$ cat src/rtl/uart_rx.sv
// UART receiver: 16x-oversampled, majority-voted bit recovery with optional parity,
// delivering words on a valid/ready interface with framing, parity and overrun status.
module uart_rx #(
  parameter int unsigned DATA_BITS = 8
) (
  input  logic                 clk,
  input  logic                 rst_n,
  input  logic                 tick_16x,
  input  logic                 rx,
  input  logic                 parity_en,
  input  logic                 parity_odd,
  input  logic                 rx_ready,
  output logic [DATA_BITS-1:0] rx_data,
  output logic                 rx_valid,
  output logic                 frame_err,
  output logic                 parity_err,
  output logic                 overrun,
  output logic                 busy
);

  typedef enum logic [2:0] {StIdle, StStart, StData, StParity, StStop} state_e;

  state_e               state_q, state_d;
  logic                 rx_meta_q, rx_s_q;
  logic [3:0]           tcnt_q, tcnt_d;
  logic                 armed_q, armed_d;
  logic [2:0]           idx_q, idx_d;
  logic [DATA_BITS-1:0] shift_q, shift_d;
  logic                 par_q, par_d;
  logic                 s7_q, s8_q, s9_q;
  logic                 s9_eff, vote, done;

  logic [DATA_BITS-1:0] rx_data_q, rx_data_d;
  logic                 valid_q, valid_d;
  logic                 fe_q, fe_d, pe_q, pe_d;
  logic                 ovr_q, ovr_d;
  logic                 fe_new, pe_new, handshake;

  // In STOP the frame completes on the tcnt=9 tick, so the third sample is taken live.
  assign s9_eff = (tcnt_q == 4'd9) ? rx_s_q : s9_q;
  assign vote   = (s7_q & s8_q) | (s7_q & s9_eff) | (s8_q & s9_eff);

  always_ff @(posedge clk or negedge rst_n) begin
    if (!rst_n) begin
      rx_meta_q <= 1'b1;
      rx_s_q    <= 1'b1;
      state_q   <= StIdle;
      tcnt_q    <= 4'd0;
      armed_q   <= 1'b0;
      idx_q     <= 3'd0;
      shift_q   <= '0;
      par_q     <= 1'b0;
      s7_q      <= 1'b0;
      s8_q      <= 1'b0;
      s9_q      <= 1'b0;
      rx_data_q <= '0;
      valid_q   <= 1'b0;
      fe_q      <= 1'b0;
      pe_q      <= 1'b0;
      ovr_q     <= 1'b0;
    end else begin
      rx_meta_q <= rx;
      rx_s_q    <= rx_meta_q;
      state_q   <= state_d;
      tcnt_q    <= tcnt_d;
      armed_q   <= armed_d;
      idx_q     <= idx_d;
      shift_q   <= shift_d;
      par_q     <= par_d;
      if (tick_16x && tcnt_q == 4'd7) s7_q <= rx_s_q;
      if (tick_16x && tcnt_q == 4'd8) s8_q <= rx_s_q;
      if (tick_16x && tcnt_q == 4'd9) s9_q <= rx_s_q;
      rx_data_q <= rx_data_d;
      valid_q   <= valid_d;
      fe_q      <= fe_d;
      pe_q      <= pe_d;
      ovr_q     <= ovr_d;
    end
  end

  always_comb begin
    state_d = state_q;
    tcnt_d  = tcnt_q;
    armed_d = armed_q;
    idx_d   = idx_q;
    shift_d = shift_q;
    par_d   = par_q;
    done    = 1'b0;
    if (tick_16x) begin
      tcnt_d = tcnt_q + 4'd1;
      case (state_q)
        StIdle: begin
          tcnt_d = 4'd0;
          if (armed_q && !rx_s_q) begin
            armed_d = 1'b0;
            state_d = StStart;
          end else if (rx_s_q) begin
            armed_d = 1'b1;
          end
        end
        StStart: begin
          if (tcnt_q == 4'd15) begin
            if (vote) begin
              state_d = StIdle;
            end else begin
              state_d = StData;
              idx_d   = 3'd0;
            end
          end
        end
        StData: begin
          if (tcnt_q == 4'd15) begin
            shift_d = {vote, shift_q[DATA_BITS-1:1]};
            idx_d   = idx_q + 3'd1;
            if (idx_q == 3'(DATA_BITS - 1)) state_d = parity_en ? StParity : StStop;
          end
        end
        StParity: begin
          if (tcnt_q == 4'd15) begin
            par_d   = vote;
            state_d = StStop;
          end
        end
        StStop: begin
          if (tcnt_q == 4'd9) begin
            done    = 1'b1;
            state_d = StIdle;
          end
        end
        default: state_d = StIdle;
      endcase
    end
  end

  assign fe_new    = ~vote;
  assign pe_new    = parity_en & (par_q ^ (^shift_q) ^ parity_odd);
  assign handshake = valid_q & rx_ready;

  always_comb begin
    rx_data_d = rx_data_q;
    valid_d   = valid_q;
    fe_d      = fe_q;
    pe_d      = pe_q;
    ovr_d     = ovr_q;
    if (done) begin
      if (!valid_q || rx_ready) begin
        rx_data_d = shift_q;
        fe_d      = fe_new;
        pe_d      = pe_new;
        valid_d   = 1'b1;
        if (handshake) ovr_d = 1'b0;
      end else begin
        ovr_d = 1'b1;
      end
    end else if (handshake) begin
      valid_d = 1'b0;
      ovr_d   = 1'b0;
    end
  end

  assign rx_data    = rx_data_q;
  assign rx_valid   = valid_q;
  assign frame_err  = fe_q;
  assign parity_err = pe_q;
  assign overrun    = ovr_q;
  assign busy       = (state_q != StIdle);

endmodule

$ cat config.mk
export PLATFORM = asap7
export DESIGN_NAME = uart_rx
export DESIGN_NICKNAME = d
export VERILOG_FILES = /design/src/rtl/uart_rx.sv
export SDC_FILE = /design/constraint.sdc
export NUM_CORES = 1
export LEC_CHECK = 0
export ABC_AREA = 1
export CAP_MARGIN = 20
export CELL_PAD_IN_SITES_DETAIL_PLACEMENT = 1
export CELL_PAD_IN_SITES_GLOBAL_PLACEMENT = 2
export CORE_MARGIN = 1.5
export CORE_UTILIZATION = 30
export CORNER = BC
export DETAILED_ROUTE_END_ITERATION = 8
export DONT_BUFFER_PORTS = 1
export PLACE_DENSITY = 0.65
export SLEW_MARGIN = 20
export SYNTH_ARGS = -nofsm -noshare
export SYNTH_HDL_FRONTEND = slang
export SYNTH_SLANG_ARGS = --single-unit
$ cat constraint.sdc
# times in ps, capacitances in fF
create_clock -name clk -period 270 [get_ports clk]
set_clock_uncertainty 20 [all_clocks]
set_input_delay 54 -clock clk [delete_from_list [all_inputs] [get_ports clk]]
set_output_delay 54 -clock clk [all_outputs]
set_load 0.5 [all_outputs]
==> results of run 1 <==
## final timing paths
path,from,to,depth (start not counted)
setup / recovery,tcnt_q[1],rx_data[5],7
hold / removal,tick_16x,tcnt_q[0],2
setup reg to reg,tcnt_q[1],rx_data[5],7
hold reg to reg,rx_meta_q,rx_s_q,1
max in group asynchronous,rst_n,rx_meta_q,1
min in group asynchronous,rst_n,tcnt_q[3],1
## through the flow
step | area, µm² | total power [mW]
finish | 34.5 | 0.541
global route | 34.5 | 0.566
CTS | 34.4 | 0.549
detailed placement | 33.4 | 0.415
global placement | 33.4 | 0.415
floorplan | 31.5 | 0.396
## metal layers
metal	global-route usage	wire length [µm]	vias to the layer above
M1	-	-	722
M2	0.0931	222	1025
M3	0.0740	233	47
M4	0.0141	34	15
M5	0.0137	14	0
M6	0	0	0
M7	0	0	-
## synthesized netlist by cell type, drive strengths merged (2+ instances only)
cell / instances / area share
DFFASRHQN: 37 / 0.47
INV: 37 / 0.056
NOR2: 29 / 0.091
AO21: 25 / 0.074
NAND2: 25 / 0.079
OAI21: 14 / 0.055
AND3: 10 / 0.030
OA21: 8 / 0.027
XOR2: 8 / 0.043
AOI21: 7 / 0.027
AND2: 5 / 0.017
BUF: 3 / 0.011
NAND3: 2 / 0.011
## state kept, by name, summed over array words and instances (netlist names)
register,count
state_q,3
rx_meta_q,1
s9_q,1
armed_q,1
rx_s_q,1
s8_q,1
parity_err,1
shift_q,8
s7_q,1
frame_err,1
par_q,1
rx_valid,1
idx_q,3
overrun,1
rx_data,8
tcnt_q,4
## cell families after synthesis
family,after synthesis
buffers and inverters,40
AO/OA/AOI/OAI,54
flip-flops,37
XOR/XNOR,9
AND/OR/NAND/NOR,73
other,1
## worst max-delay path, stage by stage (launching register included)
cell and delay (ps):
DFFASRHQNx1 60, NAND2x1 20, NOR2x1 14, AND3x2 26, OAI21x1 18, BUFx3 30, NOR2x1 11, AO21x1 13
## where the power goes
part / total [mW] / switching [mW] / internal (mW)
clock: 0.128 / 0.0733 / 0.0543
combinational: 0.190 / 0.115 / 0.0746
sequential: 0.224 / 0.0422 / 0.181
total: 0.541 / 0.231 / 0.310
## cell type report
class / count / area (µm²) / area share
flip-flops and latches: 37 / 14.0 / 0.407
inverters: 37 / 1.66 / 0.0482
multi-input cells: 136 / 13.9 / 0.403
clock buffers: 6 / 0.598 / 0.0173
well taps: 72 / 2.10 / 0.0609
repair buffers: 6 / 0.452 / 0.0131
clock inverters: 2 / 0.146 / 0.00423
tie cells: 37 / 1.62 / 0.0469
==> metrics.yaml, run 1 <==
yosys:
  syn_area_um2: 29.9
  synth_comb_area_leader: "simple AND/OR/NAND/NOR gates"
  synth_xor_xnor_area_share: 0.0482
  synth_compound_area_frac: 0.183
  synthSimpleGateAreaFrac: 0.232
  postSynthRegisterBits: 37
  ys_seq_area_frac: 0.469
  ys_warn_count: 1
  synthesis.instances: 214
  async_reset_ff_frac: 1.00
  yosys.area_share.adder: 0
  synth_cell_type_count: 24
  synth-main-ff-cell: "DFFASRHQNx1"
  postSynthAreaPerCell_um2: 0.140
cells_and_area:
  final_cell_mix: "DFFASRHQNx1 (37), TIEHIx1 (37), INVx1 (34)"
  syn_to_final_growth_pct: 15.2
  finalNonFillerCells: 333
  n_antenna_cell: 0
  final_core_util: 0.357
  fin_nets: 267
  layout-drive-gt1-share: 0.188
  fillers: 572
timing:
  setup_viol: 0
  setup_tns_ps: 0
  finalCritPeriodShare: 0.845
  drv_slew: 0
  fin_crit_ps: 228
  hold_viol: 0
  worst_pin_slew_ps: 127
  setup_ws_ps: 41.8
  fmaxAchievable_mhz: 4380
  slew_headroom: 0.604
  worst_hold_slack_ps: 2.60
  grt_setup_unrepaired: "false"
critical_path:
  worstPathMaxFanout: 17
  r2r_setup_slack_ps: 42
  path_class: "reg -> reg"
  cp-start-kind: "register"
  arrival_ps: 236
  cp-end-kind: "register"
  crit_required_ps: 278
floorplanning:
  core_area_um2: 96.6
  die_w_um: 13.0
  die-height_um: 13.0
  initial_core_util: 0.310
  ios: 20
  dieArea_um2: 169
  rows: 36
clock_network:
  clock_latency_ps: 39
  clock_sinks: 37
  clock_path_buffers: 2
  cts-buffers-inserted: 5
  cts_max_level: 2
  ctsHoldBuffers: 4
  cts_resized: 0
  root_buffer: "BUFx2"
  clk_pin_slew_worst_paths_ps: 27
  cts_tree: "done"
  post-cts-setup-buffers: 0
detailed_routing:
  antenna_left: 0
  via_per_inst: 5.43
  totalWireLength_um: 504
  wl_per_cell_um: 1.51
  drt_pass1_iterations: 3
  route.detailed.drc: 0
  vias: 1809
  drtIter0Drc: 23
power:
  leakage_nw: 16.7
  peakVddDrop_uv: 3940
  p_per_area_mw_per_mm2: 15700
placed_design:
  dpl.cell_count: 320
  routabilityCongestion: 0.489
  dpl_worst_slack_ps: 44.6
  portBuffers: 0
  place_hpwl_um: 391
run:
  maxCapViolCount: 0
grt:
  gr-total-overflow: 0
  grt_max_degree: 38
  grt_pass1_vias: 1801
  grt_pass1_wl_um: 849
  track_usage: 0.0397
status:
  status: "finished, final reports clean"
worst_hold_path:
  hp-class: "in -> reg"
Power figures use the tool's default switching activity.
==> inputs of run 2 (changes only) <==
clock period = 210 ps   (was 270 ps; I/O delays follow)
==> run 2 against run 1 <==
First-iteration DRC count up 39%. Critical path depth up 1. The flow now finishes with violations (negative hold slack). Final cell count up 7.8%. Largest cell class is now multi-input gates.
==> metrics.yaml, run 2 (synthesis results as in run 1) <==
clock_network:
  clock_path_buffers: 2
  root_buffer: "BUFx2"
  clock_sinks: 37
  cts-buffers-inserted: 5
  cts_max_level: 2
  clk_pin_slew_worst_paths_ps: 27
  clock_latency_ps: 40
  cts_tree: "done"
run:
  maxCapViolCount: 0
power:
  leakage_nw: 19.8
  p_per_area_mw_per_mm2: 21100
  peakVddDrop_uv: 4500
detailed_routing:
  wl_m2_um: 230
  via_per_inst: 5.36
  drtIter0Drc: 32
  totalWireLength_um: 549
  route.detailed.drc: 0
  drt_pass1_iterations: 2
  wl_per_cell_um: 1.53
  wl_m4_um: 31
  wl_m3_um: 276
  antenna_left: 0
  vias: 1923
timing:
  slew_headroom: 0.587
  fmaxAchievable_mhz: 4870
  setup_ws_ps: 4.47
  drv_slew: 0
  worst_pin_slew_ps: 132
  setup_tns_ps: 0
  setup_viol: 0
  grt_setup_unrepaired: "true"
  hold_viol: 3
  finalCritPeriodShare: 0.979
  worst_hold_slack_ps: -1.39
  fin_crit_ps: 206
critical_path:
  cp-end-kind: "register"
  crit_path_frequent_cell: "OAI21x1"
  worstPathMaxFanout: 5
  path_cells: "INVx2 > AND3x1 > AND3x4 > OAI21x1 > BUFx6f > NOR2x2 > OAI21x1 > NAND2x2"
  arrival_ps: 213
  cp-start-kind: "register"
  critPathMaxStageDelay_ps: 57
  path_class: "reg -> reg"
  crit_family: "simple AND/OR/NAND/NOR gates"
  crit_required_ps: 218
  cpMaxStageDelayCell: "DFFASRHQNx1"
  cp_num_buf_inv: 2
cells_and_area:
  n_antenna_cell: 0
  seq_area_um2: 14.0
  fin_nets: 293
  fillers: 609
  syn_to_final_growth_pct: 23.7
  layout-drive-gt1-share: 0.272
  stdcell_area_um2: 37.0
  multi_input_area_um2: 14.1
  final_cell_mix: "DFFASRHQNx1 (37), TIEHIx1 (37), INVx1 (33)"
floorplanning:
  die_w_um: 13.0
  rows: 36
  initial_core_util: 0.310
  die-height_um: 13.0
  dieArea_um2: 169
  core_area_um2: 96.6
  ios: 20
placed_design:
  routabilityCongestion: 0.490
  dpl_worst_slack_ps: 0.719
  placed_cell_area_um2: 34.5
  place_hpwl_um: 400
  portBuffers: 0
status:
  status: "finished, violations left"
  violations: "negative hold slack"
grt:
  track_usage: 0.0420
  grt_pass1_vias: 1910
  grt_pass1_wl_um: 902
  grt_max_degree: 38
  gr-total-overflow: 0
worst_hold_path:
  hp-class: "in -> async"
-- run 2: cell count changes in the layout (fill, tap and decap cells not counted), sizes merged --
cell | before | now
BUF | 12 | 38
-- run 2: layout make-up --
type                       instances  share of cell area
tap                               72              0.0567
multi-input combinational        136               0.380
sequential                        37               0.379
tie                               37              0.0437
timing repair buffer              32              0.0756
inverter                          37              0.0453
clock inverter                     2             0.00394
clock buffer                       6              0.0161
-- run 2: worst reg2reg max path, stage delays in order (launching register included) --
cell and delay, ps:
DFFASRHQNx1 57, INVx2 12, AND3x1 23, AND3x4 22, OAI21x1 14, BUFx6f 19, NOR2x2 8, OAI21x1 12
NAND2x2 8
-- run 2: final timing paths --
kind,from,cells after the start,to,slack (ps)
worst max-delay path,state_q[2],8,parity_err,4
worst min-delay path,rst_n,1,tcnt_q[0],-1
worst max register to register,state_q[2],8,parity_err,4
worst min register to register,rx_meta_q,1,rx_s_q,12
max in group asynchronous,rst_n,1,rx_s_q,121
min in group clk,parity_en,4,parity_err,0.9
-- run 2: metal layers --
| metal | vias up | track usage | share of wire |
|---|---|---|---|
| M1 | 774 | - | - |
| M5 | 0 | 0.00980 | 0.020 |
| M2 | 1080 | 0.0939 | 0.42 |
| M7 | - | 0 | 0 |
| M6 | 0 | 0 | 0 |
| M4 | 10 | 0.0138 | 0.056 |
| M3 | 59 | 0.0867 | 0.50 |
-- run 2: metrics by stage --
step	util	power, mW	instances
2_1_floorplan	-	0.509	250
3_3_place_gp	0.357	0.561	332
3_5_place_dp	0.357	0.562	332
4_1_cts	0.377	0.763	354
5_1_grt	0.383	0.814	359
6_report	0.383	0.780	359
-- run 2: where the power goes --
part           internal (mW)  switching, mW  total, mW
sequential             0.233         0.0363      0.269
combinational          0.156          0.189      0.345
clock                 0.0698         0.0953      0.165
-- run 2: what timing repair did --
action                                 CTS  global route
hold buffers                             7             0
gates resized for setup                  0             5
cloned                                   2             0
setup buffers                            5             5
endpoints found under the hold margin   46             0
setup endpoints to repair                2            12
pin swaps                                1             8
==> inputs of run 3 (changes only) <==
clock period = 200 ps   (was 210 ps; I/O delays follow)
==> run 3 against run 2 <==
The flow finishes with violations (negative hold slack, negative setup slack). Utilization grew 2.6 points. Critical path depth up 1. Register-to-register slack worse by 8 ps. Non-clock buffer count grew 19. Combinational power up 27%. Setup slack lost 7.8 ps. Wire length increased by 3.6%. Clock-buffer cell count unchanged. Worst hold slack improved by 0.23 ps. Via count up 2.3%. Clock power up 6%. Die area did not move.
==> metrics.yaml, run 3 (synthesis results as in run 1) <==
timing:
  setup_viol: 11
  worst_hold_slack_ps: -1.16
  setup_ws_ps: -3.30
  fmaxAchievable_mhz: 4920
  grt_setup_unrepaired: "true"
  finalCritPeriodShare: 1.02
  fin_crit_ps: 203
  hold_viol: 4
  worst_pin_slew_ps: 127
  slew_headroom: 0.604
  drv_slew: 0
floorplanning:
  rows: 36
  ios: 20
  die-height_um: 13.0
  initial_core_util: 0.310
  die_w_um: 13.0
  core_area_um2: 96.6
  dieArea_um2: 169
clock_network:
  root_buffer: "BUFx2"
  clk_pin_slew_worst_paths_ps: 28
  cts_tree: "done"
  cts-buffers-inserted: 5
  clock_sinks: 37
  clock_latency_ps: 40
  clock_path_buffers: 2
  cts_max_level: 2
detailed_routing:
  via_per_inst: 5.21
  drtIter0Drc: 21
  wl_per_cell_um: 1.51
  drt_pass1_iterations: 4
  antenna_left: 0
  totalWireLength_um: 569
  vias: 1968
  route.detailed.drc: 0
power:
  power_frac_seq: 0.309
  intPower_uw: 534
  total_power_uw: 888
  peakVddDrop_uv: 6660
  power.clock.fraction: 0.197
  power_frac_comb: 0.494
  power_switching_uw: 354
  p_per_area_mw_per_mm2: 22500
  leakage_nw: 23.1
  swShare: 0.398
placed_design:
  dpl.cell_count: 343
  place_hpwl_um: 419
  dpl_worst_slack_ps: 1.44
  portBuffers: 0
  routabilityCongestion: 0.515
cells_and_area:
  syn_to_final_growth_pct: 32.0
  final_cell_mix: "DFFASRHQNx1 (37), TIEHIx1 (37), BUFx3 (36)"
  layout-drive-gt1-share: 0.340
  finalNonFillerCells: 378
  fin_nets: 312
  n_antenna_cell: 0
  final_core_util: 0.409
run:
  maxCapViolCount: 0
critical_path:
  worstPathMaxFanout: 4
  timing.rr.start: "state_q[2]"
  r2r_cells: 9
  cp-start-kind: "register"
  r2r_end: "parity_err"
  r2r_setup_slack_ps: -3
  arrival_ps: 211
  path_class: "reg -> reg"
  cp-end-kind: "register"
  crit_required_ps: 208
grt:
  grt_pass1_vias: 1884
  track_usage: 0.0422
  gr-total-overflow: 0
  grt_pass1_wl_um: 906
  grt_max_degree: 38
status:
  violations: "negative hold slack, negative setup slack"
  status: "finished, violations left"
worst_hold_path:
  hp-class: "in -> async"
run 3: power groups by stage:
stage	sequential (mW)	combinational, mW	clock (mW)
global placement	0.285	0.350	0
CTS	0.275	0.400	0.178
global route	0.277	0.459	0.186
detailed placement	0.285	0.350	0
finish	0.274	0.439	0.175
floorplan	0.303	0.231	0
run 3: timing repair:
action	4_1_cts	5_1_grt
resized for setup	5	12
hold buffers	8	0
endpoints found under the setup margin	11	17
setup buffers	11	9
endpoints found under the hold margin	49	0
gates cloned	0	1
pin swaps	9	19
run 3: per-layer routing:
layer,share of wire,GRT usage,vias up,routed length (µm)
M1,-,-,812,-
M2,0.43,0.0984,1102,247
M3,0.49,0.0837,42,278
M4,0.053,0.0133,12,30
M5,0.021,0.0105,0,12
M6,0,0,0,0
M7,0,0,-,0
run 3: worst max path at each step:
stage	from	end	slack [ps]
6_report	state_q[2]	parity_err	-3
5_1_grt	state_q[2]	parity_err	-10
4_1_cts	state_q[0]	state_q[0]	-5
3_5_place_dp	state_q[2]	frame_err	1
3_3_place_gp	state_q[1]	frame_err	3
2_1_floorplan	tcnt_q[0]	shift_q[0]	0.2
run 3: cell type report:
class,instances,area (µm²)
multi-input cells,136,14.6
clock buffers,6,0.598
repair buffers,51,4.75
inverters,37,1.69
fillers,603,57.1
well taps,72,2.10
tie cells,37,1.62
flip-flops and latches,37,14.0
clock inverters,2,0.146
run 3: stage by stage:
step | instance area [µm²] | hold WS (ps) | TNS (ps)
4_1_cts | 38.1 | 0.569 | -35.1
2_1_floorplan | 31.5 | -5.79 | 0
5_1_grt | 39.5 | 1.57 | -121
3_3_place_gp | 35.6 | 3.43 | 0
3_5_place_dp | 35.6 | 4.48 | 0
6_report | 39.5 | -1.16 | -20.3
run 3: worst max-delay path, cell delays in order, from the launching register on:
cell and delay, ps:
DFFASRHQNx1 47, BUFx3 18, INVx3 6, AND3x4 19, AND3x4 19, OAI21x1 16
BUFx6f 18, NOR2x2 6, OAI21x1 11, NAND2x2 10
